The PDK used here is ASAP7 with modified .lib files: the timing, capacitance and power values were changed, while the .lef, .gds and wire RC files are unchanged. All results below are for the modified .lib, and differ from what the original PDK gives.

File: src/rtl/fios_dsp_pkg.sv
`default_nettype none
// ============================================================================
// Module      : fios_dsp_pkg
// Description : Shared widths, DSP48E2 OPMODE encodings and pipeline tag type
//               for the FIOS DSP sequencer.
// Revision    : 1.0 - initial release
// ============================================================================
package fios_dsp_pkg;

    localparam int c_WORD_W = 17;
    localparam int c_P_W    = 34;

    // W=C, Z=0, X/Y=M
    localparam logic [8:0] c_OPMODE_FIRST = 9'h185;
    // W=C, Z=P>>17, X/Y=M
    localparam logic [8:0] c_OPMODE_NEXT  = 9'h1E5;
    localparam logic [8:0] c_OPMODE_HOLD  = 9'h020;
    localparam logic [8:0] c_OPMODE_CLR   = 9'h000;

    typedef struct packed {
        logic valid;
        logic first;
        logic last;
    } tag_t;

    function automatic logic [8:0] opmode_for(input tag_t tag);
        if (!tag.valid) begin
            return c_OPMODE_HOLD;
        end
        return tag.first ? c_OPMODE_FIRST : c_OPMODE_NEXT;
    endfunction

endpackage
`default_nettype wire

File: src/rtl/fios_result_fifo.sv
`default_nettype none
// ============================================================================
// Module      : fios_result_fifo
// Description : Synchronous FIFO with arbitrary depth and occupancy count.
// Revision    : 1.0 - initial release
// ============================================================================
module fios_result_fifo #(
    parameter int DEPTH = 5,
    parameter int WIDTH = 35
) (
    input  logic                           clk,
    input  logic                           rst,
    input  logic                           i_push,
    input  logic [WIDTH-1:0]               i_push_data,
    input  logic                           i_pop,
    output logic [WIDTH-1:0]               o_head,
    output logic [$clog2(DEPTH+1)-1:0]     o_count
);

    localparam int c_PTR_W = (DEPTH > 1) ? $clog2(DEPTH) : 1;
    localparam int c_CNT_W = $clog2(DEPTH + 1);

    logic [WIDTH-1:0]   r_mem [0:DEPTH-1];
    logic [c_PTR_W-1:0] r_wr_ptr;
    logic [c_PTR_W-1:0] r_rd_ptr;
    logic [c_CNT_W-1:0] r_count;
    logic               w_do_push;
    logic               w_do_pop;

    assign w_do_pop  = i_pop && (r_count != '0);
    assign w_do_push = i_push && ((r_count != c_CNT_W'(DEPTH)) || w_do_pop);

    always_ff @(posedge clk) begin
        if (w_do_push) begin
            r_mem[r_wr_ptr] <= i_push_data;
        end
    end

    always_ff @(posedge clk or posedge rst) begin
        if (rst) begin
            r_wr_ptr <= '0;
            r_rd_ptr <= '0;
            r_count  <= '0;
        end else begin
            if (w_do_push) begin
                r_wr_ptr <= (r_wr_ptr == c_PTR_W'(DEPTH - 1)) ? '0 : r_wr_ptr + 1'b1;
            end
            if (w_do_pop) begin
                r_rd_ptr <= (r_rd_ptr == c_PTR_W'(DEPTH - 1)) ? '0 : r_rd_ptr + 1'b1;
            end
            case ({w_do_push, w_do_pop})
                2'b10:   r_count <= r_count + 1'b1;
                2'b01:   r_count <= r_count - 1'b1;
                default: r_count <= r_count;
            endcase
        end
    end

    assign o_head  = r_mem[r_rd_ptr];
    assign o_count = r_count;

endmodule
`default_nettype wire

File: src/rtl/fios_dsp_sequencer.sv
`default_nettype none
// ============================================================================
// Module      : fios_dsp_sequencer
// Description : Drives one DSP48E2 MAC slice of a FIOS PE with aligned operands
//               and OPMODE, and returns row result words on a credited stream.
// Revision    : 1.0 - initial release
// ============================================================================
module fios_dsp_sequencer
    import fios_dsp_pkg::*;
#(
    parameter int S     = 8,
    parameter int ABREG = 1,
    parameter int MREG  = 1
) (
    input  logic                clock_i,
    input  logic                reset_i,
    input  logic                in_valid_i,
    output logic                in_ready_o,
    input  logic [c_WORD_W-1:0] a_i,
    input  logic [c_WORD_W-1:0] b_i,
    input  logic [c_WORD_W-1:0] t_i,
    output logic [8:0]          OPMODE_o,
    output logic                CREG_en_o,
    output logic [c_WORD_W-1:0] A_o,
    output logic [c_WORD_W-1:0] B_o,
    output logic [c_P_W-1:0]    C_o,
    input  logic [c_P_W-1:0]    P_i,
    output logic                res_valid_o,
    input  logic                res_ready_i,
    output logic [c_WORD_W-1:0] res_word_o,
    output logic                res_last_o,
    output logic [c_WORD_W-1:0] res_carry_o
);

    localparam int L         = 1 + ABREG + MREG;
    localparam int DEPTH     = L + 2;
    localparam int c_C_STAGE = ABREG + MREG;
    localparam int c_CNT_W   = $clog2(S);
    localparam int c_FIFO_W  = 2 * c_WORD_W + 1;
    localparam int c_FCNT_W  = $clog2(DEPTH + 1);
    localparam int c_OCC_W   = $clog2(2 * DEPTH + 1);

    typedef enum logic [0:0] {
        ST_IDLE = 1'b0,
        ST_ROW  = 1'b1
    } state_t;

    state_t               r_state;
    state_t               w_state_nxt;
    logic [c_CNT_W-1:0]   r_count;
    logic [c_CNT_W-1:0]   w_count_nxt;
    logic                 w_accept;
    tag_t                 w_tag0;
    tag_t                 r_tag_pipe [1:L+1];
    tag_t                 w_tag_c;
    logic [c_WORD_W-1:0]  w_t_c;
    logic [c_OCC_W-1:0]   w_inflight;
    logic [c_FCNT_W-1:0]  w_fifo_count;
    logic [c_FIFO_W-1:0]  w_head;
    logic                 w_push;
    logic                 w_pop;

    assign w_accept = in_valid_i && in_ready_o;

    always_ff @(posedge clock_i or posedge reset_i) begin
        if (reset_i) begin
            r_state <= ST_IDLE;
            r_count <= '0;
        end else begin
            r_state <= w_state_nxt;
            r_count <= w_count_nxt;
        end
    end

    always_comb begin
        w_state_nxt = r_state;
        w_count_nxt = r_count;
        w_tag0      = '0;
        if (w_accept) begin
            w_tag0.valid = 1'b1;
            w_tag0.first = (r_state == ST_IDLE);
            w_tag0.last  = (r_count == c_CNT_W'(S - 1));
            if (w_tag0.last) begin
                w_count_nxt = '0;
                w_state_nxt = ST_IDLE;
            end else begin
                w_count_nxt = r_count + 1'b1;
                w_state_nxt = ST_ROW;
            end
        end
    end

    // Tag stage i holds the word accepted i cycles earlier; stage L+1 meets P.
    always_ff @(posedge clock_i or posedge reset_i) begin
        if (reset_i) begin
            for (int i = 1; i <= L + 1; i++) begin
                r_tag_pipe[i] <= '0;
            end
        end else begin
            r_tag_pipe[1] <= w_tag0;
            for (int i = 2; i <= L + 1; i++) begin
                r_tag_pipe[i] <= r_tag_pipe[i-1];
            end
        end
    end

    generate
        if (c_C_STAGE == 1) begin : g_c_from_accept
            assign w_tag_c = w_tag0;
            assign w_t_c   = t_i;
        end else begin : g_c_from_pipe
            logic [c_WORD_W-1:0] r_t_pipe [1:c_C_STAGE-1];
            always_ff @(posedge clock_i) begin
                r_t_pipe[1] <= t_i;
                for (int i = 2; i < c_C_STAGE; i++) begin
                    r_t_pipe[i] <= r_t_pipe[i-1];
                end
            end
            assign w_tag_c = r_tag_pipe[c_C_STAGE-1];
            assign w_t_c   = r_t_pipe[c_C_STAGE-1];
        end
    endgenerate

    // OPMODE and C are registered once more inside the slice, landing with M.
    always_ff @(posedge clock_i or posedge reset_i) begin
        if (reset_i) begin
            A_o       <= '0;
            B_o       <= '0;
            C_o       <= '0;
            OPMODE_o  <= c_OPMODE_CLR;
            CREG_en_o <= 1'b0;
        end else begin
            if (w_accept) begin
                A_o <= a_i;
                B_o <= b_i;
            end
            C_o       <= {{(c_P_W - c_WORD_W){1'b0}}, w_t_c};
            OPMODE_o  <= opmode_for(w_tag_c);
            CREG_en_o <= w_tag_c.valid;
        end
    end

    always_comb begin
        w_inflight = '0;
        for (int i = 1; i <= L + 1; i++) begin
            w_inflight = w_inflight + c_OCC_W'(r_tag_pipe[i].valid);
        end
    end

    // Credits cover every word already in the slice, since it cannot stall.
    assign in_ready_o = !reset_i &&
                        ((c_OCC_W'(w_fifo_count) + w_inflight) < c_OCC_W'(DEPTH));

    assign w_push = r_tag_pipe[L+1].valid;
    assign w_pop  = res_valid_o && res_ready_i;

    fios_result_fifo #(
        .DEPTH (DEPTH),
        .WIDTH (c_FIFO_W)
    ) u_fifo (
        .clk         (clock_i),
        .rst         (reset_i),
        .i_push      (w_push),
        .i_push_data ({P_i[c_WORD_W-1:0], r_tag_pipe[L+1].last, P_i[c_P_W-1:c_WORD_W]}),
        .i_pop       (w_pop),
        .o_head      (w_head),
        .o_count     (w_fifo_count)
    );

    assign res_valid_o = (w_fifo_count != '0);
    assign res_word_o  = w_head[c_FIFO_W-1 -: c_WORD_W];
    assign res_last_o  = res_valid_o && w_head[c_WORD_W];
    assign res_carry_o = w_head[c_WORD_W-1:0];

endmodule
`default_nettype wire
File: config.mk
export PLATFORM = asap7
export DESIGN_NAME = fios_dsp_sequencer
export DESIGN_NICKNAME = d
export VERILOG_FILES = /design/src/rtl/fios_dsp_pkg.sv /design/src/rtl/fios_result_fifo.sv /design/src/rtl/fios_dsp_sequencer.sv
export SDC_FILE = /design/constraint.sdc
export NUM_CORES = 1
export LEC_CHECK = 0
export ABC_CLOCK_PERIOD_IN_PS = 1080
export BUFFER_PORTS_ARGS = -buffer_cell BUFx2_ASAP7_75t_R
export CAP_MARGIN = 20
export CORE_MARGIN = 1.5
export CORE_UTILIZATION = 50
export CORNER = WC
export DETAILED_ROUTE_END_ITERATION = 10
export PLACE_DENSITY = 0.75
export REMOVE_ABC_BUFFERS = 1
export SKIP_CTS_REPAIR_TIMING = 1
export SLEW_MARGIN = 0
export SYNTH_ARGS = -nofsm -noshare
export SYNTH_HDL_FRONTEND = slang
export SYNTH_SLANG_ARGS = --single-unit
export WC_NLDM_LIB_FILES = /design/modified/asap7sc7p5t_AO_RVT_SS_nldm_211120.lib /design/modified/asap7sc7p5t_INVBUF_RVT_SS_nldm_220122.lib /design/modified/asap7sc7p5t_OA_RVT_SS_nldm_211120.lib /design/modified/asap7sc7p5t_SIMPLE_RVT_SS_nldm_211120.lib /design/modified/asap7sc7p5t_SEQ_RVT_SS_nldm_220123.lib
File: constraint.sdc
# times in ps, capacitances in fF
create_clock -name clock_i -period 1080 [get_ports clock_i]
set_input_delay 162 -clock clock_i [delete_from_list [all_inputs] [get_ports clock_i]]
set_output_delay 162 -clock clock_i [all_outputs]
set_load 0.5 [all_outputs]
File: asap7_excerpts/config.mk
# Excerpt of asap7/config.mk
# A value set with ?= is a default, which the design's own settings replace.
export DONT_USE_CELLS          = *x1p*_ASAP7* *xp*_ASAP7*
export DONT_USE_CELLS          += SDF* ICG*
export IO_PLACER_H             ?= M4
export IO_PLACER_V             ?= M5
export MIN_ROUTING_LAYER       ?= M2
export MIN_CLK_ROUTING_LAYER   ?= M4
export MAX_ROUTING_LAYER       ?= M7
File: asap7_excerpts/tech.lef
# Excerpt of asap7/lef/asap7_tech_1x_201209.lef
LAYER M2
  TYPE ROUTING ;
  DIRECTION HORIZONTAL ;
  WIDTH 0.018 ;
  PITCH 0.045 0.036 ;
END M2
LAYER M3
  TYPE ROUTING ;
  DIRECTION VERTICAL ;
  PITCH 0.036 ;
  WIDTH 0.018 ;
END M3
LAYER M4
  TYPE ROUTING ;
  DIRECTION HORIZONTAL ;
  PITCH 0.048 ;
  WIDTH 0.024 ;
END M4
LAYER M5
  TYPE ROUTING ;
  DIRECTION VERTICAL ;
  PITCH 0.048 ;
  WIDTH 0.024 ;
END M5
LAYER M6
  TYPE ROUTING ;
  DIRECTION HORIZONTAL ;
  PITCH 0.064 ;
  WIDTH 0.032 ;
END M6
LAYER M7
  TYPE ROUTING ;
  DIRECTION VERTICAL ;
  PITCH 0.064 ;
  WIDTH 0.032 ;
  TYPE ROUTING ;
  DIRECTION VERTICAL ;
END M7
# Excerpt of asap7/lef/asap7sc7p5t_28_R_1x_220121a.lef
SITE asap7sc7p5t
  CLASS CORE ;
  SIZE 0.054 BY 0.270 ;
END asap7sc7p5t
File: asap7_excerpts/setRC.tcl
# Excerpt of asap7/setRC.tcl
# kohm/um and fF/um, for estimates until the routed wires are extracted.
set_layer_rc -layer M2 -resistance 4.62311E-02 -capacitance 1.84542E-01
set_layer_rc -layer M3 -resistance 3.63251E-02 -capacitance 1.53955E-01
set_layer_rc -layer M4 -resistance 2.03083E-02 -capacitance 1.89434E-01
set_layer_rc -layer M5 -resistance 1.93005E-02 -capacitance 1.71593E-01
set_layer_rc -layer M6 -resistance 1.18619E-02 -capacitance 1.76146E-01
set_layer_rc -layer M7 -resistance 1.25311E-02 -capacitance 1.47030E-01
set_wire_rc -signal -resistance 3.23151E-02 -capacitance 1.73323E-01
set_wire_rc -clock -resistance 5.13971E-02 -capacitance 1.44549E-01
File: asap7_excerpts/modified/cells.lib
/* modified .lib: these are not the original PDK's values */
/* An excerpt, not the whole library; the values are the modified ones that the flow read. It holds,
   for a selection of cell families, the type with the most total area after synthesis of the first
   run. Some cells of the worst setup path after synthesis of the first run are included. Some of
   that path's arcs have their delay table, with only the index points near the path's slews and
   loads. Where several tables fit an arc's edges, the slowest sets its delay; tables that set no
   delay on this path are left out. Further tables are examples, with their first few index points
   only. Units and nominal conditions, the same in each file, are given once. Everything else is
   left out. */
/* /design/modified/asap7sc7p5t_AO_RVT_SS_nldm_211120.lib (modified) */
library (asap7sc7p5t_AO_RVT_SS_nldm_211120) {
  delay_model : table_lookup;
  capacitive_load_unit (1,ff);
  leakage_power_unit : "1pW";
  time_unit : "1ps";
  voltage_unit : "1V";
  input_threshold_pct_fall : 50;
  input_threshold_pct_rise : 50;
  nom_voltage : 0.63;
  output_threshold_pct_fall : 50;
  output_threshold_pct_rise : 50;
  slew_lower_threshold_pct_fall : 10;
  slew_lower_threshold_pct_rise : 10;
  slew_upper_threshold_pct_fall : 90;
  slew_upper_threshold_pct_rise : 90;
  lu_table_template (delay_template_7x7_x1) {
    variable_1 : input_net_transition;
    variable_2 : total_output_net_capacitance;
  }
  cell (AO21x1_ASAP7_75t_R) {
    area : 0.08748;
    leakage_power () {
      value : 590.361;
    }
    pin (Y) {
      direction : output;
      function : "(A1 * A2) + (B)";
    }
    pin (A1) {
      direction : input;
      capacitance : 0.550521;
    }
    pin (A2) {
      direction : input;
      capacitance : 0.56523;
    }
    pin (B) {
      direction : input;
      capacitance : 0.566181;
    }
  }
  cell (AO31x2_ASAP7_75t_R) {
    area : 0.23328;
    pin (Y) {
      direction : output;
      function : "(A1 * A2 * A3) + (B)";
      timing () {
        related_pin : "B";
        timing_sense : positive_unate;
        timing_type : combinational;
        when : "(A1 * A2 * !A3)";
        cell_fall (delay_template_7x7_x1) {
          index_1 ("160, 320");
          index_2 ("1.44, 2.88");
          values ( \
            "83.5524, 90.923", \
            "98.8965, 107.07" \
          );
        }
      }
    }
    pin (A1) {
      direction : input;
      capacitance : 1.09659;
    }
    pin (A2) {
      direction : input;
      capacitance : 1.01887;
    }
    pin (A3) {
      direction : input;
      capacitance : 1.00888;
    }
    pin (B) {
      direction : input;
      capacitance : 0.919365;
    }
  }
}
/* /design/modified/asap7sc7p5t_INVBUF_RVT_SS_nldm_220122.lib (modified) */
library (asap7sc7p5t_INVBUF_RVT_SS_nldm_211120) {
  lu_table_template (delay_template_7x7_x1) {
    variable_1 : input_net_transition;
    variable_2 : total_output_net_capacitance;
  }
  cell (BUFx3_ASAP7_75t_R) {
    area : 0.08748;
    leakage_power () {
      value : 1442.71;
    }
    pin (Y) {
      direction : output;
      function : "A";
      timing () {
        related_pin : "A";
        timing_sense : positive_unate;
        timing_type : combinational;
        cell_rise (delay_template_7x7_x1) {
          index_1 ("10, 20");
          index_2 ("1.44, 2.88");
          values ( \
            "25.2556, 29.3152", \
            "29.3145, 33.3473" \
          );
        }
      }
    }
    pin (A) {
      direction : input;
      capacitance : 0.429026;
    }
  }
  cell (INVx1_ASAP7_75t_R) {
    area : 0.04374;
    leakage_power () {
      value : 495.011;
    }
    pin (Y) {
      direction : output;
      function : "!A";
      timing () {
        related_pin : "A";
        timing_sense : negative_unate;
        timing_type : combinational;
        cell_rise (delay_template_7x7_x1) {
          index_1 ("5, 10");
          index_2 ("23.04, 46.08");
          values ( \
            "268.771, 527.678", \
            "271.869, 530.812" \
          );
        }
      }
    }
    pin (A) {
      direction : input;
      capacitance : 0.54404;
    }
  }
}
/* /design/modified/asap7sc7p5t_OA_RVT_SS_nldm_211120.lib (modified) */
library (asap7sc7p5t_OA_RVT_SS_nldm_211120) {
  lu_table_template (delay_template_7x7_x1) {
    variable_1 : input_net_transition;
    variable_2 : total_output_net_capacitance;
  }
  power_lut_template (power_template_7x7_x1) {
    variable_1 : input_transition_time;
    variable_2 : total_output_net_capacitance;
  }
  cell (OA21x2_ASAP7_75t_R) {
    area : 0.10206;
    leakage_power () {
      value : 1222.88;
    }
    pin (Y) {
      direction : output;
      function : "(A1 * B) + (A2 * B)";
      timing () {
        related_pin : "B";
        timing_sense : positive_unate;
        timing_type : combinational;
        when : "(A1 * !A2)";
        cell_rise (delay_template_7x7_x1) {
          index_1 ("10, 20, 40");
          index_2 ("1.44, 2.88, 5.76");
          values ( \
            "51.3946, 60.4734, 76.3788", \
            "55.3237, 64.4199, 80.33", \
            "63.0944, 72.1853, 88.0927" \
          );
        }
      }
      internal_power () {
        related_pin : "B";
        when : "(!A1 * A2)";
        rise_power (power_template_7x7_x1) {
          index_1 ("5, 10");
          index_2 ("1.44, 2.88");
          values ( \
            "0.133524, 0.13939", \
            "0.131656, 0.137315" \
          );
        }
      }
    }
    pin (A1) {
      direction : input;
      capacitance : 0.420664;
    }
    pin (A2) {
      direction : input;
      capacitance : 0.445198;
    }
    pin (B) {
      direction : input;
      capacitance : 0.435919;
    }
  }
}
/* /design/modified/asap7sc7p5t_SIMPLE_RVT_SS_nldm_211120.lib (modified) */
library (asap7sc7p5t_SIMPLE_RVT_SS_nldm_211120) {
  lu_table_template (delay_template_7x7_x1) {
    variable_1 : input_net_transition;
    variable_2 : total_output_net_capacitance;
  }
  power_lut_template (power_template_7x7_x1) {
    variable_1 : input_transition_time;
    variable_2 : total_output_net_capacitance;
  }
  cell (AND2x2_ASAP7_75t_R) {
    area : 0.08748;
    leakage_power () {
      value : 1129.23;
    }
    pin (Y) {
      direction : output;
      function : "(A * B)";
      timing () {
        related_pin : "A";
        timing_sense : positive_unate;
        timing_type : combinational;
        cell_rise (delay_template_7x7_x1) {
          index_1 ("5, 10, 20");
          index_2 ("1.44, 2.88, 5.76");
          values ( \
            "35.9811, 43.1957, 55.9029", \
            "37.7943, 45.0054, 57.7214", \
            "41.1253, 48.3138, 61.0259" \
          );
        }
      }
    }
    pin (A) {
      direction : input;
      capacitance : 0.411696;
    }
    pin (B) {
      direction : input;
      capacitance : 0.451157;
    }
  }
  cell (FAx1_ASAP7_75t_R) {
    area : 0.20412;
    leakage_power () {
      value : 1609.48;
    }
    pin (CON) {
      direction : output;
      function : "(!A * !B) + (!A * !CI) + (!B * !CI)";
      timing () {
        related_pin : "A";
        timing_sense : negative_unate;
        timing_type : combinational;
        cell_rise (delay_template_7x7_x1) {
          index_1 ("5, 10, 20");
          index_2 ("0.72, 1.44, 2.88");
          values ( \
            "44.9874, 59.3793, 87.9213", \
            "47.6152, 62.0512, 90.6615", \
            "52.257, 66.7442, 95.3278" \
          );
        }
      }
    }
    pin (SN) {
      direction : output;
      function : "(A * B * !CI) + (A * !B * CI) + (!A * B * CI) + (!A * !B * !CI)";
    }
    pin (A) {
      direction : input;
      capacitance : 1.86638;
    }
    pin (B) {
      direction : input;
      capacitance : 2.04214;
    }
    pin (CI) {
      direction : input;
      capacitance : 1.54967;
    }
  }
  cell (NAND2x1_ASAP7_75t_R) {
    area : 0.08748;
    leakage_power () {
      value : 703.731;
    }
    pin (Y) {
      direction : output;
      function : "(!A) + (!B)";
      timing () {
        related_pin : "B";
        timing_sense : negative_unate;
        timing_type : combinational;
        cell_rise (delay_template_7x7_x1) {
          index_1 ("5, 10, 20");
          index_2 ("0.72, 1.44");
          values ( \
            "13.1169, 18.3067", \
            "14.7988, 20.0481", \
            "18.6009, 23.6589" \
          );
        }
      }
      internal_power () {
        related_pin : "B";
        rise_power (power_template_7x7_x1) {
          index_1 ("5, 10");
          index_2 ("0.72, 1.44");
          values ( \
            "0.205929, 0.21237", \
            "0.197472, 0.205537" \
          );
        }
      }
    }
    pin (A) {
      direction : input;
      capacitance : 0.684425;
    }
    pin (B) {
      direction : input;
      capacitance : 0.684089;
    }
  }
  cell (NOR2x1_ASAP7_75t_R) {
    area : 0.08748;
    leakage_power () {
      value : 1014.4;
    }
    pin (Y) {
      direction : output;
      function : "(!A * !B)";
      timing () {
        related_pin : "A";
        timing_sense : negative_unate;
        timing_type : combinational;
        cell_rise (delay_template_7x7_x1) {
          index_1 ("5, 10");
          index_2 ("0.72, 1.44");
          values ( \
            "15.897, 21.1981", \
            "17.7576, 23.098" \
          );
        }
      }
    }
    pin (A) {
      direction : input;
      capacitance : 0.799174;
    }
    pin (B) {
      direction : input;
      capacitance : 0.812306;
    }
  }
  cell (OR3x1_ASAP7_75t_R) {
    area : 0.08748;
    leakage_power () {
      value : 805.166;
    }
    pin (Y) {
      direction : output;
      function : "(A) + (B) + (C)";
      timing () {
        related_pin : "A";
        timing_sense : positive_unate;
        timing_type : combinational;
        cell_rise (delay_template_7x7_x1) {
          index_1 ("5, 10");
          index_2 ("0.72, 1.44");
          values ( \
            "21.7534, 27.2643", \
            "23.7255, 29.2635" \
          );
        }
      }
    }
    pin (A) {
      direction : input;
      capacitance : 0.439343;
    }
    pin (B) {
      direction : input;
      capacitance : 0.408722;
    }
    pin (C) {
      direction : input;
      capacitance : 0.409139;
    }
  }
  cell (TIEHIx1_ASAP7_75t_R) {
    area : 0.04374;
    leakage_power () {
      value : 0.688397;
    }
    pin (H) {
      direction : output;
      function : "1";
    }
  }
  cell (XNOR2x2_ASAP7_75t_R) {
    area : 0.16038;
    leakage_power () {
      value : 1738.38;
    }
    pin (Y) {
      direction : output;
      function : "(A * B) + (!A * !B)";
      timing () {
        related_pin : "A";
        timing_sense : positive_unate;
        timing_type : combinational;
        when : "B";
        cell_rise (delay_template_7x7_x1) {
          index_1 ("5, 10");
          index_2 ("1.44, 2.88");
          values ( \
            "36.093, 42.754", \
            "37.5909, 44.2542" \
          );
        }
      }
    }
    pin (A) {
      direction : input;
      capacitance : 0.748819;
    }
    pin (B) {
      direction : input;
      capacitance : 0.712797;
    }
  }
}
/* /design/modified/asap7sc7p5t_SEQ_RVT_SS_nldm_220123.lib (modified) */
library (asap7sc7p5t_SEQ_RVT_SS_nldm_220123) {
  lu_table_template (delay_template_7x7) {
    variable_1 : input_net_transition;
    variable_2 : total_output_net_capacitance;
  }
  power_lut_template (passive_power_template_7x1) {
    variable_1 : input_transition_time;
  }
  cell (DFFHQNx1_ASAP7_75t_R) {
    area : 0.2916;
    leakage_power () {
      value : 1763.01;
    }
    pin (QN) {
      direction : output;
      function : "IQN";
      timing () {
        related_pin : "CLK";
        timing_sense : non_unate;
        timing_type : rising_edge;
        cell_rise (delay_template_7x7) {
          index_1 ("5, 10");
          index_2 ("0.72, 1.44");
          values ( \
            "67.5156, 75.004", \
            "69.2865, 76.7698" \
          );
        }
      }
    }
    pin (CLK) {
      direction : input;
      capacitance : 0.437705;
      internal_power () {
        when : "(!D * !QN)";
        fall_power (passive_power_template_7x1) {
          index_1 ("5, 10, 20");
          values ( \
            "0.528023, 0.525563, 0.520769" \
          );
        }
      }
    }
    pin (D) {
      direction : input;
      capacitance : 0.514231;
    }
    ff (IQN,IQNN) {
      clocked_on : "CLK";
      next_state : "!D";
    }
  }
}
Results with the modified .lib:
Word-level counts from Yosys, hierarchy flattened
Memory sizes are Yosys's and may differ from the RTL's. A register that Yosys moved wholly into a read port is not among the register bits.
Index checks and enable logic that the tools add are counted.
Storage, ports and cells
  flip-flop bits (word level): 65
  bits in latches: 0
  bits in writable memories: 192
  ROM bits: 0
  bits of input ports: 89
  output and inout bits: 115
  memories: 2
Operators by class
  add/subtract/negate cells: 9
  multipliers: 0
  div/mod/pow operators: 0
  $lt $le $gt $ge: 1
  equal/unequal tests: 6
  shifts and indexed selects: 0
  multiplexer cells: 10
  bitwise operators: 1
  reductions and logical operators: 10
Memories
  u_fifo.r_mem: depth 5, width 35, read ports 1, clocked after Yosys merged registers in 0, write ports 1, line fios_result_fifo.sv:23  | logic [WIDTH-1:0] r_mem [0:DEPTH-1];
  g_c_from_pipe.r_t_pipe: depth 1, width 17, read ports 1, clocked after Yosys merged registers in 1, write ports 1, line fios_dsp_sequencer.sv:112  | logic [c_WORD_W-1:0] r_t_pipe [1:c_C_STAGE-1];
Operators with widths (count)
  $add A3 B1 Y3 const B: 4
  $mux W3: 4
  $eq A3 B3 Y1 const B: 3
  $mux W9: 1
  $mux W7: 1
  $logic_and A1 B1 Y1: 6
  $pmux W3 S2: 1
  $add A3 B1 Y4: 1
  $add A3 B4 Y4: 1
  $lt A4 B3 Y1 const B: 1
  $add A2 B1 Y3: 1
  $mux W1: 3
  $ne A3 B3 Y1 const B: 1
  $reduce_bool A3 Y1: 1
  $sub A3 B1 Y3 const B: 1
  $add A1 B1 Y2: 1
  $eq A2 B1 Y1 const B: 1
  $eq A2 B2 Y1 const B: 1
  $reduce_bool A2 Y1: 1
  $logic_not A1 Y1: 1
  $logic_or A1 B1 Y1: 1
  $not A1 Y1: 1

Longest topological paths before layout
Gate-level depths: netlist of the first run.
  depth in word-level cells: 8
  mapped depth: 9
  gate-level depth less buffers: 5

Modules after synthesis
From an unflattened synthesis of the first run, not the netlist that was laid out.
Unflattened totals
  cell total of the unflattened synthesis: 1371
  area total of the unflattened synthesis: 178.488 µm²
By module, submodules not included
  fios_result_fifo: times used 1, cells each 1029, area each 128.085 µm², seq. area each 54.442 µm²
  fios_dsp_sequencer: times used 1, cells each 342, area each 50.403 µm², seq. area each 29.976 µm²

Worst setup path before layout of the first run
OpenSTA, ideal clock, no wires.
  path type: input port to flip-flop
  start: in reset_i
  end: reg A_o[0]
  library setup time: 32.5 ps
  arrival: 1086.6 ps
  required time: 1047.5 ps
  slack: -39.2 ps
  stages on the path: 8
  buffers on the path: 3
  cell sequence: INVx1 NAND2x1 AO31x2 BUFx12f BUFx12f NAND2x1 OA21x2 BUFx3
On the way
  longest elaborated chain between the ends: 3
RTL lines
  start, declared: line fios_dsp_sequencer.sv:16  | input logic reset_i,
  $logic_not A1 Y1 (no line)
  $logic_and A1 B1 Y1: line fios_dsp_sequencer.sv:151  | assign in_ready_o = !reset_i &&
  $logic_and A1 B1 Y1: line fios_dsp_sequencer.sv:63  | assign w_accept = in_valid_i && in_ready_o;
  end signal, assigned: line fios_dsp_sequencer.sv:134  | A_o <= a_i;
  end, declared: line fios_dsp_sequencer.sv:24  | output logic [c_WORD_W-1:0] A_o,
No other way between the ends.
A chain may end at the register's enable or synchronous reset.

Final worst setup path of the first run
  start: reg u_fifo.r_rd_ptr[0]
  end: out res_last_o
On the way
  longest elaborated chain between the ends: 2
RTL lines
  start, declared: line fios_result_fifo.sv:25  | logic [c_PTR_W-1:0] r_rd_ptr;
  start signal, assigned: line fios_result_fifo.sv:49  | r_rd_ptr <= (r_rd_ptr == c_PTR_W'(DEPTH - 1)) ? '0 : r_rd_ptr + 1'b1;
  $mem_v2 Z5 W35
  $logic_and A1 B1 Y1: line fios_dsp_sequencer.sv:172  | assign res_last_o = res_valid_o && w_head[c_WORD_W];
  end, declared: line fios_dsp_sequencer.sv:31  | output logic res_last_o,
No other way between the ends.

Use of the excerpt's cells after synthesis of the first run
Cells by type
  DFFHQNx1: count 192, area of all instances 55.987 µm²
  NAND2x1: count 149, area of all instances 13.035 µm²
  OA21x2: count 109, area of all instances 11.125 µm²
  BUFx3: count 124, area of all instances 10.848 µm²
  NOR2x1: count 106, area of all instances 9.273 µm²
  AO21x1: count 98, area of all instances 8.573 µm²
  INVx1: count 157, area of all instances 6.867 µm²
  AND2x2: count 37, area of all instances 3.237 µm²
  OR3x1: count 10, area of all instances 0.875 µm²
  AO31x2: count 2, area of all instances 0.467 µm²
  XNOR2x2: count 2, area of all instances 0.321 µm²
  FAx1: count 1, area of all instances 0.204 µm²
  TIEHIx1: count 1, area of all instances 0.044 µm²
  other types (20): count 360, area of all instances 60.901 µm²
  total: count 1348, area of all instances 181.754 µm²

Slew, load and delay along the worst setup path after synthesis of the first run
OpenSTA, ideal clock, no wires.
Start of the path
  path type: input port to flip-flop
  arrival at the input port: 162.0 ps
Arcs
  INVx1: pins A->Y, transitions fall->rise, slew at the input 0.0 ps, fanout 76, load capacitance 52.43 fF, cell delay 595.9 ps, arrival at the output 757.9 ps
  NAND2x1: pins A->Y, transitions rise->fall, slew at the input 1307.5 ps, fanout 1, load capacitance 0.92 fF, cell delay 76.9 ps, arrival at the output 834.8 ps
  AO31x2: pins B->Y, transitions fall->fall, slew at the input 183.6 ps, fanout 2, load capacitance 2.02 fF, cell delay 88.8 ps, arrival at the output 923.6 ps
  BUFx12f: pins A->Y, transitions fall->fall, slew at the input 31.5 ps, fanout 10, load capacitance 10.80 fF, cell delay 39.0 ps, arrival at the output 962.6 ps
  BUFx12f: pins A->Y, transitions fall->fall, slew at the input 19.1 ps, fanout 10, load capacitance 6.84 fF, cell delay 31.7 ps, arrival at the output 994.3 ps
  NAND2x1: pins B->Y, transitions fall->rise, slew at the input 14.9 ps, fanout 1, load capacitance 0.44 fF, cell delay 14.6 ps, arrival at the output 1008.9 ps
  OA21x2: pins B->Y, transitions rise->rise, slew at the input 25.8 ps, fanout 1, load capacitance 0.43 fF, cell delay 51.2 ps, arrival at the output 1060.1 ps
  BUFx3: pins A->Y, transitions rise->rise, slew at the input 19.5 ps, fanout 1, load capacitance 0.52 fF, cell delay 26.5 ps, arrival at the output 1086.6 ps
At the end point
  arrival: 1086.6 ps
  required time: 1047.5 ps
  slack: -39.2 ps

Results with the modified .lib:
==> flow_metrics.py, run 1 <==
metrics = {
    "sta": {
        "maxSlewViolCount": 0,
        "hold_violations": 0,
        "fin_ws_ps": 190,
        "fin_crit_sh_pct": 82.4,
        "period_needed_ps": 890,
        "rsz0062_at_grt": "false",
        "fin_tns_setup_ps": 0,
        "slew_headroom_pct": 30.6,
        "worst_pin_slew_ps": 222,
        "fmax_mhz": 1120,
        "setup_viol": 0,
        "clock_skew_ps": 9.63,
        "hold-worst-slack_ps": 19.7,
    },
    "drt": {
        "drcViolationCount": 0,
        "postRouteAntennaNets": 0,
        "drt_iter0_markers": 133,
        "routedWlPerCell_um": 1.92,
        "wl_m3_um": 1350,
        "num_vias": 10730,
        "dr.pass1.iters": 4,
        "wl_m2_um": 1220,
        "dr_wl_m4_um": 438,
        "drt-vias-per-instance": 6.54,
        "drt-total-wl_um": 3150,
    },
    "worst_setup_path": {
        "cpPeakStageDelay_ps": 170,
        "critPathRequiredTime_ps": 918,
        "endpoint_kind": "output pin",
        "worst-path-max-fanout": 105,
        "startpoint_type": "flop",
        "crit_chain": "BUFx6f -> OA211x2 -> OR3x1 -> OA211x2 -> BUFx2",
        "arrival_ps": 728,
        "path_class": "reg -> out",
        "critical_path.most_common_cell": "OA211x2",
        "slowest_stage": "OA211x2",
    },
    "power": {
        "p_per_area_nw_per_um2": 6450,
        "power_leakage_nw": 1090,
        "totalPowerFinal_mw": 1.26,
        "ir_drop_mv": 1.66,
    },
    "clock_network": {
        "clk_latency_ps": 146,
        "cts_tree": "built",
        "cts-root-buf": "BUFx4",
        "clk_pin_slew_ps": 22,
        "cts.path.max_buffers": 3,
        "cts_max_level": 2,
        "clock-sinks": 267,
        "cts_buffers": 44,
    },
    "floorplan": {
        "die_w_um": 22.1,
        "core_um2": 359,
        "die_h_um": 22.1,
        "initial_utilization_pct": 50.6,
        "die-area_um2": 487,
        "rows": 70,
        "io_pins": 204,
    },
    "synthesis": {
        "synth_top_area_share_pct": 30.8,
        "synth.avg_cell_area_um2": 0.135,
        "synth_cells": 1348,
        "yosysWarnings": 1,
        "ys_seq_elements": 267,
        "syn_area_um2": 182,
        "yosysSeqAreaShare_pct": 46.4,
        "synthTopCellsByArea": "DFFHQNx1 (31%), DFFASRHQNx1 (16%), NAND2x1 (7.2%)",
        "synth_largest_area_cell": "DFFHQNx1",
        "synth_cell_types": 33,
    },
    "final_layout": {
        "fillers": 1794,
        "layoutNonFillerInstCount": 1640,
        "diodes": 0,
        "fin_area_um2": 195,
        "nets": 1558,
        "syn_to_final_growth_pct": 7.32,
        "drive_gt1_share_pct": 37.1,
        "finalCoreUtilization_pct": 54.3,
    },
    "place": {
        "place_area_um2": 184,
        "place_ws_ps": 372,
        "placed_cells": 1562,
        "place.gp.congestion": 0.561,
        "portBuffers": 183,
        "dpl.hpwl_um": 2040,
    },
    "global_route": {
        "grt_overflow": 0,
        "grt_pass1_vias": 10032,
        "track_usage_pct": 7.82,
        "grt_pass1_wl_um": 5000,
        "grt_max_degree": 106,
    },
    "job": {
        "maxCapViolCount": 0,
    },
    "worst_hold_path": {
        "hold_path_class": "in -> reg",
    },
    "run_status": {
        "status": "complete, no violations",
    },
}
metal layers:
metal  vias to the layer above  global-route usage, %
M6                           0                      0
M2                        5697                   17.1
M4                         142                   5.03
M3                         569                   14.0
M1                        4320                      -
M7                           -                      0
M5                           2                   2.66
cell usage in the layout, fill, tap and decap left out, types with 23 or more instances in the layout:
cell / Yosys / routed
DFFHQNx1: 192 / 192
BUFx2: 58 / 184
INVx1: 157 / 154
NAND2x1: 149 / 149
OA21x2: 109 / 109
NOR2x1: 106 / 106
AO21x1: 98 / 98
DFFASRHQNx1: 75 / 75
TIEHIx1: 1 / 75
OA211x2: 72 / 72
AO21x2: 44 / 44
BUFx8: 0 / 40
AOI21x1: 38 / 38
AND2x2: 37 / 37
BUFx6f: 18 / 23
cells in the mapped netlist:
master	n
OAI21x1	6
BUFx2	58
OA31x2	1
AND2x2	37
AO21x2	44
FAx1	1
AO221x1	1
TIEHIx1	1
INVx2	3
TIELOx1	1
AND3x1	11
BUFx12f	16
AND4x1	5
XOR2x2	1
AOI21x1	38
NAND3x1	1
OA211x2	72
BUFx3	124
DFFASRHQNx1	75
AO31x2	2
NOR2x2	2
XNOR2x2	2
OR2x2	2
BUFx4f	3
AO21x1	98
DFFHQNx1	192
OR4x1	2
NAND2x1	149
INVx1	157
OA21x2	109
OR3x1	10
BUFx6f	18
NOR2x1	106
path summary, 6_finish.rpt:
kind	start	to	slack (ps)	cells after the start
min in group asynchronous	reset_i	A_o[11]	106	3
max in group asynchronous	reset_i	B_o[4]	918	3
min reg2reg	g_c_from_pipe.r_t_pipe[1][5]	C_o[5]	67	1
min	t_i[4]	g_c_from_pipe.r_t_pipe[1][4]	20	1
max reg2reg	w_push	r_count[2]	453	6
max	u_fifo.r_rd_ptr[0]	res_last_o	190	5
kinds of logic after synthesis:
family                     Yosys count  synth area share (%)
buffers and inverters              379                  16.1
AOI/OAI and AO/OA                  371                  21.2
and+or+nand+nor                    325                  15.8
DFF                                267                  46.4
xor gates and xnor gates             3                 0.265
other                                2                0.0481
adders and majority gates            1                 0.112
critical path, delay by kind of cell, from the launching register on:
kind / cells / cell delay [ps]
AO/OA/AOI/OAI: 2 / 260
AND/OR/NAND/NOR: 1 / 54
buffers and inverters: 2 / 126
flip-flops: 1 / 108
area by class of cell:
| class | instances | area [um^2] | share of cell area [%] |
|---|---|---|---|
| Tie cell | 95 | 4.16 | 2.13 |
| Sequential cell | 267 | 84.4 | 43.3 |
| Clock inverter | 5 | 0.306 | 0.157 |
| Clock buffer | 73 | 11.1 | 5.71 |
| Inverter | 160 | 7.17 | 3.68 |
| Timing Repair Buffer | 200 | 15.8 | 8.11 |
| Multi-Input combinational cell | 700 | 68.0 | 34.8 |
| Tap cell | 140 | 4.08 | 2.09 |
flip-flops by register name (all words and copies together) (netlist names), 7 cells and up:
name,flops
g_c_from_pipe.r_t_pipe,17
B_o,17
C_o,17
A_o,17
u_fifo.r_mem,175
r_tag_pipe,7
where the power goes:
group          total [mW]  switching, mW  leakage [nW]  internal, mW
Sequential          0.515         0.0619           442         0.452
Clock               0.273         0.0804           109         0.192
Combinational       0.471          0.163           535         0.307
Total                1.26          0.305          1090         0.951
Note: power is estimated with default switching activity, not from simulation.
==> inputs of run 2 (changes only) <==
- ABC_AREA: not set -> 1
- ABC_CLOCK_PERIOD_IN_PS: 1080 -> 810
- clock period: 1080 -> 810 ps (I/O delays scaled with it)
Results with the modified .lib:
==> run 2 against run 1 <==
Clock power increased by 32%. Non-clock buffer count increased by 73. Total power up 31%. Flip-flop and latch count did not move. First-iteration DRC count rose by 12%.
==> flow_metrics.py, run 2 <==
metrics = {
    "sta": {
        "fin_crit_sh_pct": 95.5,
        "fin_ws_ps": 36.3,
        "hold_violations": 0,
        "setup_viol": 0,
        "worst_pin_slew_ps": 193,
        "slew_headroom_pct": 39.8,
        "maxSlewViolCount": 0,
        "period_needed_ps": 774,
        "fmax_mhz": 1290,
        "hold-worst-slack_ps": 13.0,
        "clock_skew_ps": 8.46,
        "rsz0062_at_grt": "false",
    },
    "synthesis": {
        "synth.avg_cell_area_um2": 0.134,
        "synthTopCellsByArea": "DFFHQNx1 (30%), DFFASRHQNx1 (15%), NAND2x1 (12%)",
        "syn_area_um2": 186,
        "yosysSeqAreaShare_pct": 45.3,
        "async_flop_share_pct": 28.1,
        "synth_top_area_share_pct": 30.0,
        "synth_cell_types": 32,
        "synth_cells": 1391,
        "ys_seq_elements": 267,
        "synth_common_cells": "INVx1 (302), NAND2x1 (253), DFFHQNx1 (192)",
        "synth_flop_cell": "DFFHQNx1",
        "synth_largest_area_cell": "DFFHQNx1",
        "synth_most_common_cell": "INVx1",
        "yosysWarnings": 1,
    },
    "clock_network": {
        "clock-sinks": 267,
        "cts_tree": "built",
        "clk_pin_slew_ps": 21,
        "cts_max_level": 2,
        "cts_buffers": 43,
        "cts-root-buf": "BUFx4",
        "cts.path.max_buffers": 3,
        "clk_latency_ps": 148,
    },
    "final_layout": {
        "syn_to_final_growth_pct": 16.7,
        "diodes": 0,
        "area.sequential_um2": 84.4,
        "nets": 1788,
        "layoutNonFillerInstCount": 1874,
        "layout_commonest_cell": "INVx1",
        "multiInputGateArea_um2": 78.1,
        "fillers": 1833,
        "drive_gt1_share_pct": 23.1,
        "final_cell_mix": "INVx1 (298), NAND2x1 (253), BUFx2 (253)",
        "largest_reg_flops": 175,
        "top_register": "u_fifo.r_mem",
        "finalCoreUtilization_pct": 58.8,
    },
    "place": {
        "placed_cells": 1730,
        "dpl.hpwl_um": 2360,
        "portBuffers": 183,
        "place_ws_ps": 191,
        "place.gp.congestion": 0.557,
    },
    "floorplan": {
        "core_um2": 370,
        "rows": 71,
        "initial_utilization_pct": 50.4,
        "io_pins": 204,
        "die_h_um": 22.3,
        "die-area_um2": 498,
        "die_w_um": 22.3,
    },
    "drt": {
        "dr_wl_m4_um": 498,
        "drt-total-wl_um": 3590,
        "dr.pass1.iters": 4,
        "drt-vias-per-instance": 6.39,
        "postRouteAntennaNets": 0,
        "wl_m2_um": 1330,
        "wl_m3_um": 1630,
        "drt_iter0_markers": 149,
        "drcViolationCount": 0,
        "routedWlPerCell_um": 1.91,
        "num_vias": 11979,
    },
    "global_route": {
        "grt_overflow": 0,
        "grt_max_degree": 76,
        "grt_pass1_wl_um": 5610,
        "track_usage_pct": 8.49,
        "grt_pass1_vias": 11016,
    },
    "worst_setup_path": {
        "arrival_ps": 652,
        "worst-path-max-fanout": 35,
        "reg2reg_slack_ps": 182,
        "critPathRequiredTime_ps": 689,
        "cpPeakStageDelay_ps": 130,
        "slowest_stage": "DFFASRHQNx1",
        "crit_chain": "INVx5 -> BUFx6f -> AND3x1 -> AOI211x1 -> AOI22x1 -> BUFx2",
        "path_class": "reg -> out",
        "startpoint_type": "flop",
        "endpoint_kind": "output pin",
    },
    "job": {
        "maxCapViolCount": 0,
    },
    "power": {
        "p_switching_uw": 477,
        "ir_drop_mv": 2.32,
        "p_per_area_nw_per_um2": 7590,
        "power_frac_seq_pct": 38.7,
        "power.share.clock_pct": 21.8,
        "totalPowerFinal_mw": 1.65,
        "swShare_pct": 28.9,
        "power_frac_comb_pct": 39.5,
        "internal_power_mw": 1.17,
        "power_leakage_nw": 1210,
    },
    "run_status": {
        "status": "complete, no violations",
    },
    "worst_hold_path": {
        "hold_path_class": "in -> reg",
    },
}
==> run 2: changes by cell type in the layout (fill, tap and decap cells not counted), sizes merged, moves of 35 or more <==
cell    before  now
OAI21        6  180
INV        165  308
NAND2      149  284
OA21       109    1
NOR2       108   10
BUF        273  349
OA211       72    0
AO21       142   73
NAND3        1   40
AOI21       38    2
AND2        37    2
AOI211       0   35
==> run 2: cell families after synthesis <==
group	share of synthesized area, %
AO/OA/AOI/OAI	20.9
AND/OR/NAND/NOR	20.4
other	0.0469
buffers and inverters	12.8
adder cells (fa/ha/maj)	0.109
XOR/XNOR	0.430
flip-flops	45.3
==> run 2: layer usage <==
layer | share of wire, % | GRT usage (%) | vias up
M7 | 0 | 0 | -
M2 | 37 | 18.8 | 6358
M4 | 14 | 5.48 | 130
M3 | 46 | 15.5 | 695
M1 | - | - | 4794
M6 | 0 | 0 | 0
M5 | 3.3 | 2.13 | 2
==> run 2: power groups by stage <==
stage / logic, mW / registers, mW / clock network (mW)
after floorplan: 0.570 / 0.653 / 0
after global placement: 0.645 / 0.649 / 0
after detailed placement: 0.650 / 0.651 / 0
after CTS: 0.654 / 0.639 / 0.363
after global routing: 0.695 / 0.646 / 0.376
final: 0.652 / 0.639 / 0.360
==> run 2: through the flow <==
step / TNS (ps) / instance area, um^2
finish: 0 / 217
global route: 0 / 217
CTS: 0 / 213
detailed placement: 0 / 201
global placement: 0 / 201
floorplan: -42655 / 180
==> run 2: area by class of cell <==
| type | count | area share, % |
|---|---|---|
| clock buffers | 76 | 5.10 |
| clock inverters | 3 | 0.0805 |
| inverters | 305 | 6.30 |
| multi-input cells | 713 | 35.9 |
| flip-flops and latches | 267 | 38.8 |
| well taps | 142 | 1.90 |
| tie cells | 95 | 1.91 |
| repair buffers | 273 | 9.99 |
==> run 2: critical path, delay by kind of cell (launching register included) <==
| kind | cells | cell delay [ps] |
|---|---|---|
| buf+inv | 3 | 202 |
| flops | 1 | 130 |
| compound gates | 2 | 84 |
| simple gates | 1 | 71 |
==> run 2: final timing paths <==
| path | start | to | cells after the start |
|---|---|---|---|
| setup / recovery | u_fifo.r_rd_ptr[1] | res_carry_o[14] | 6 |
| hold / removal | a_i[16] | A_o[16] | 3 |
| setup reg to reg | u_fifo.o_count[1] | u_fifo.r_mem[4][5] | 8 |
| hold reg to reg | g_c_from_pipe.r_t_pipe[1][9] | C_o[9] | 1 |
| max in group asynchronous | reset_i | C_o[8] | 3 |
| min in group asynchronous | reset_i | r_count[2] | 3 |
==> inputs of run 3 (changes only) <==
- ABC_CLOCK_PERIOD_IN_PS: 810 -> not set
- RECOVER_POWER: not set -> 50
Results with the modified .lib:
==> run 3 against run 2 <==
The flow now finishes with violations (slew limit). First-iteration DRC count up 13%. Setup slack worse by 1.1 ps. Design area shrank 0.38%. Clock skew down 0.40 ps. Total power fell by 0.11%. Fmax is 0.14% lower. Clock-buffer cell count stayed put. Critical path depth stayed put. Critical endpoint unchanged.
==> flow_metrics.py, run 3 (same netlist as run 2, synthesis figures left out) <==
metrics = {
    "place": {
        "place.gp.congestion": 0.557,
        "portBuffers": 183,
        "placed_cells": 1730,
        "dpl.hpwl_um": 2360,
    },
    "final_layout": {
        "drive_gt1_share_pct": 22.5,
        "diodes": 0,
        "nets": 1788,
        "largest_reg_flops": 175,
        "layout_commonest_cell": "INVx1",
        "top_register": "u_fifo.r_mem",
        "final_cell_mix": "INVx1 (301), NAND2x1 (260), BUFx2 (257)",
        "fillers": 1842,
        "layoutNonFillerInstCount": 1874,
        "syn_to_final_growth_pct": 16.2,
    },
    "clock_network": {
        "clk_latency_ps": 148,
        "cts_max_level": 2,
        "cts_tree": "built",
        "clk_pin_slew_ps": 21,
        "cts_buffers": 43,
        "cts-root-buf": "BUFx4",
        "clock-sinks": 267,
        "cts.path.max_buffers": 3,
    },
    "worst_setup_path": {
        "path_class": "reg -> out",
        "critPathRequiredTime_ps": 689,
        "startpoint_type": "flop",
        "arrival_ps": 653,
        "setup.worst_path.start": "u_fifo.r_rd_ptr[1]",
        "crit-reg2reg-launch": "u_fifo.o_count[1]",
        "worst-path-max-fanout": 35,
        "endpoint_kind": "output pin",
    },
    "floorplan": {
        "rows": 71,
        "io_pins": 204,
        "die-area_um2": 498,
        "die_h_um": 22.3,
        "initial_utilization_pct": 50.4,
        "core_um2": 370,
        "die_w_um": 22.3,
    },
    "global_route": {
        "grt_pass1_vias": 11016,
        "grt_max_degree": 76,
        "grt_overflow": 0,
        "grt_pass1_wl_um": 5610,
        "track_usage_pct": 8.49,
    },
    "drt": {
        "routedWlPerCell_um": 1.92,
        "wl_m2_um": 1340,
        "drcViolationCount": 0,
        "drt-total-wl_um": 3590,
        "dr.pass1.iters": 4,
        "drt_iter0_markers": 169,
        "postRouteAntennaNets": 0,
        "wl_m3_um": 1630,
        "num_vias": 11999,
        "dr_wl_m4_um": 501,
        "drt-vias-per-instance": 6.40,
    },
    "power": {
        "internal_power_mw": 1.17,
        "power_frac_comb_pct": 39.4,
        "swShare_pct": 28.8,
        "power_leakage_nw": 1200,
        "ir_drop_mv": 2.32,
        "p_per_area_nw_per_um2": 7610,
        "p_switching_uw": 475,
        "power.share.clock_pct": 21.8,
        "power_frac_seq_pct": 38.7,
    },
    "sta": {
        "maxSlewViolCount": 118,
        "hold-worst-slack_ps": 13.0,
        "clock_skew_ps": 8.06,
        "rsz0062_at_grt": "false",
        "fmax_mhz": 1290,
        "period_needed_ps": 775,
        "hold_violations": 0,
        "fin_crit_sh_pct": 95.6,
        "slew_headroom_pct": -65.7,
        "setup_viol": 0,
        "worst_pin_slew_ps": 530,
    },
    "job": {
        "maxCapViolCount": 0,
    },
    "worst_hold_path": {
        "hold_path_class": "in -> reg",
        "worstHoldStart": "a_i[16]",
    },
    "run_status": {
        "violations": "slew limit",
        "status": "complete, but fails checks",
    },
}
-- run 3: cell count changes in the layout (fill, tap and decap cells not counted) --
cell and change:
INVx4 -1, NAND2x1 +7, INVx1 +3, INVx2 -1
BUFx2 +4, INVx5 -1, BUFx6f -4, NAND2x2 -7
-- run 3: power by group through the flow --
stage | Clock [mW] | Combinational, mW | Sequential [mW]
after floorplan | 0 | 0.570 | 0.653
after global placement | 0 | 0.645 | 0.649
after detailed placement | 0 | 0.650 | 0.651
after CTS | 0.363 | 0.654 | 0.639
after global routing | 0.376 | 0.694 | 0.646
final | 0.360 | 0.650 | 0.639
-- run 3: path summary, 6_finish.rpt --
check,slack (ps),end,cells after the start
max in group asynchronous,520,C_o[8],3
setup reg to reg,45,u_fifo.r_mem[4][5],8
hold / removal,13,A_o[16],3
setup / recovery,35,res_carry_o[14],6
min in group asynchronous,183,r_count[2],3
hold reg to reg,66,C_o[9],1
-- run 3: through the flow --
stage	cell area [um^2]	power, mW	util [%]	worst slack (ps)	setup TNS [ps]
floorplan	180	1.22	-	-622	-42655
global placement	201	1.29	54.5	195	0
detailed placement	201	1.30	54.5	191	0
CTS	213	1.66	57.6	30.1	0
global route	217	1.72	58.6	6.26	0
finish	217	1.65	58.6	35.3	0
-- run 3: area by class of cell --
type	instances	area, um^2	area share (%)
multi-input combinational	713	77.7	35.8
clock inverter	3	0.175	0.0808
tie	95	4.16	1.92
timing repair buffer	273	21.4	9.89
sequential	267	84.4	39.0
tap	142	4.14	1.91
inverter	305	13.6	6.27
clock buffer	76	11.1	5.11
-- run 3: metal layers --
metal,share of wire (%),global-route usage (%),vias to the layer above
M5,3.3,2.13,2
M4,14,5.48,125
M7,0,0,-
M3,45,15.5,685
M2,37,18.8,6393
M6,0,0,0
M1,-,-,4794
-- run 3: critical path: stages (launching register included) --
cell,delay [ps]
DFFASRHQNx1,130
INVx5,82
BUFx6f,71
AND3x1,71
AOI211x1,31
AOI22x1,53
BUFx2,50
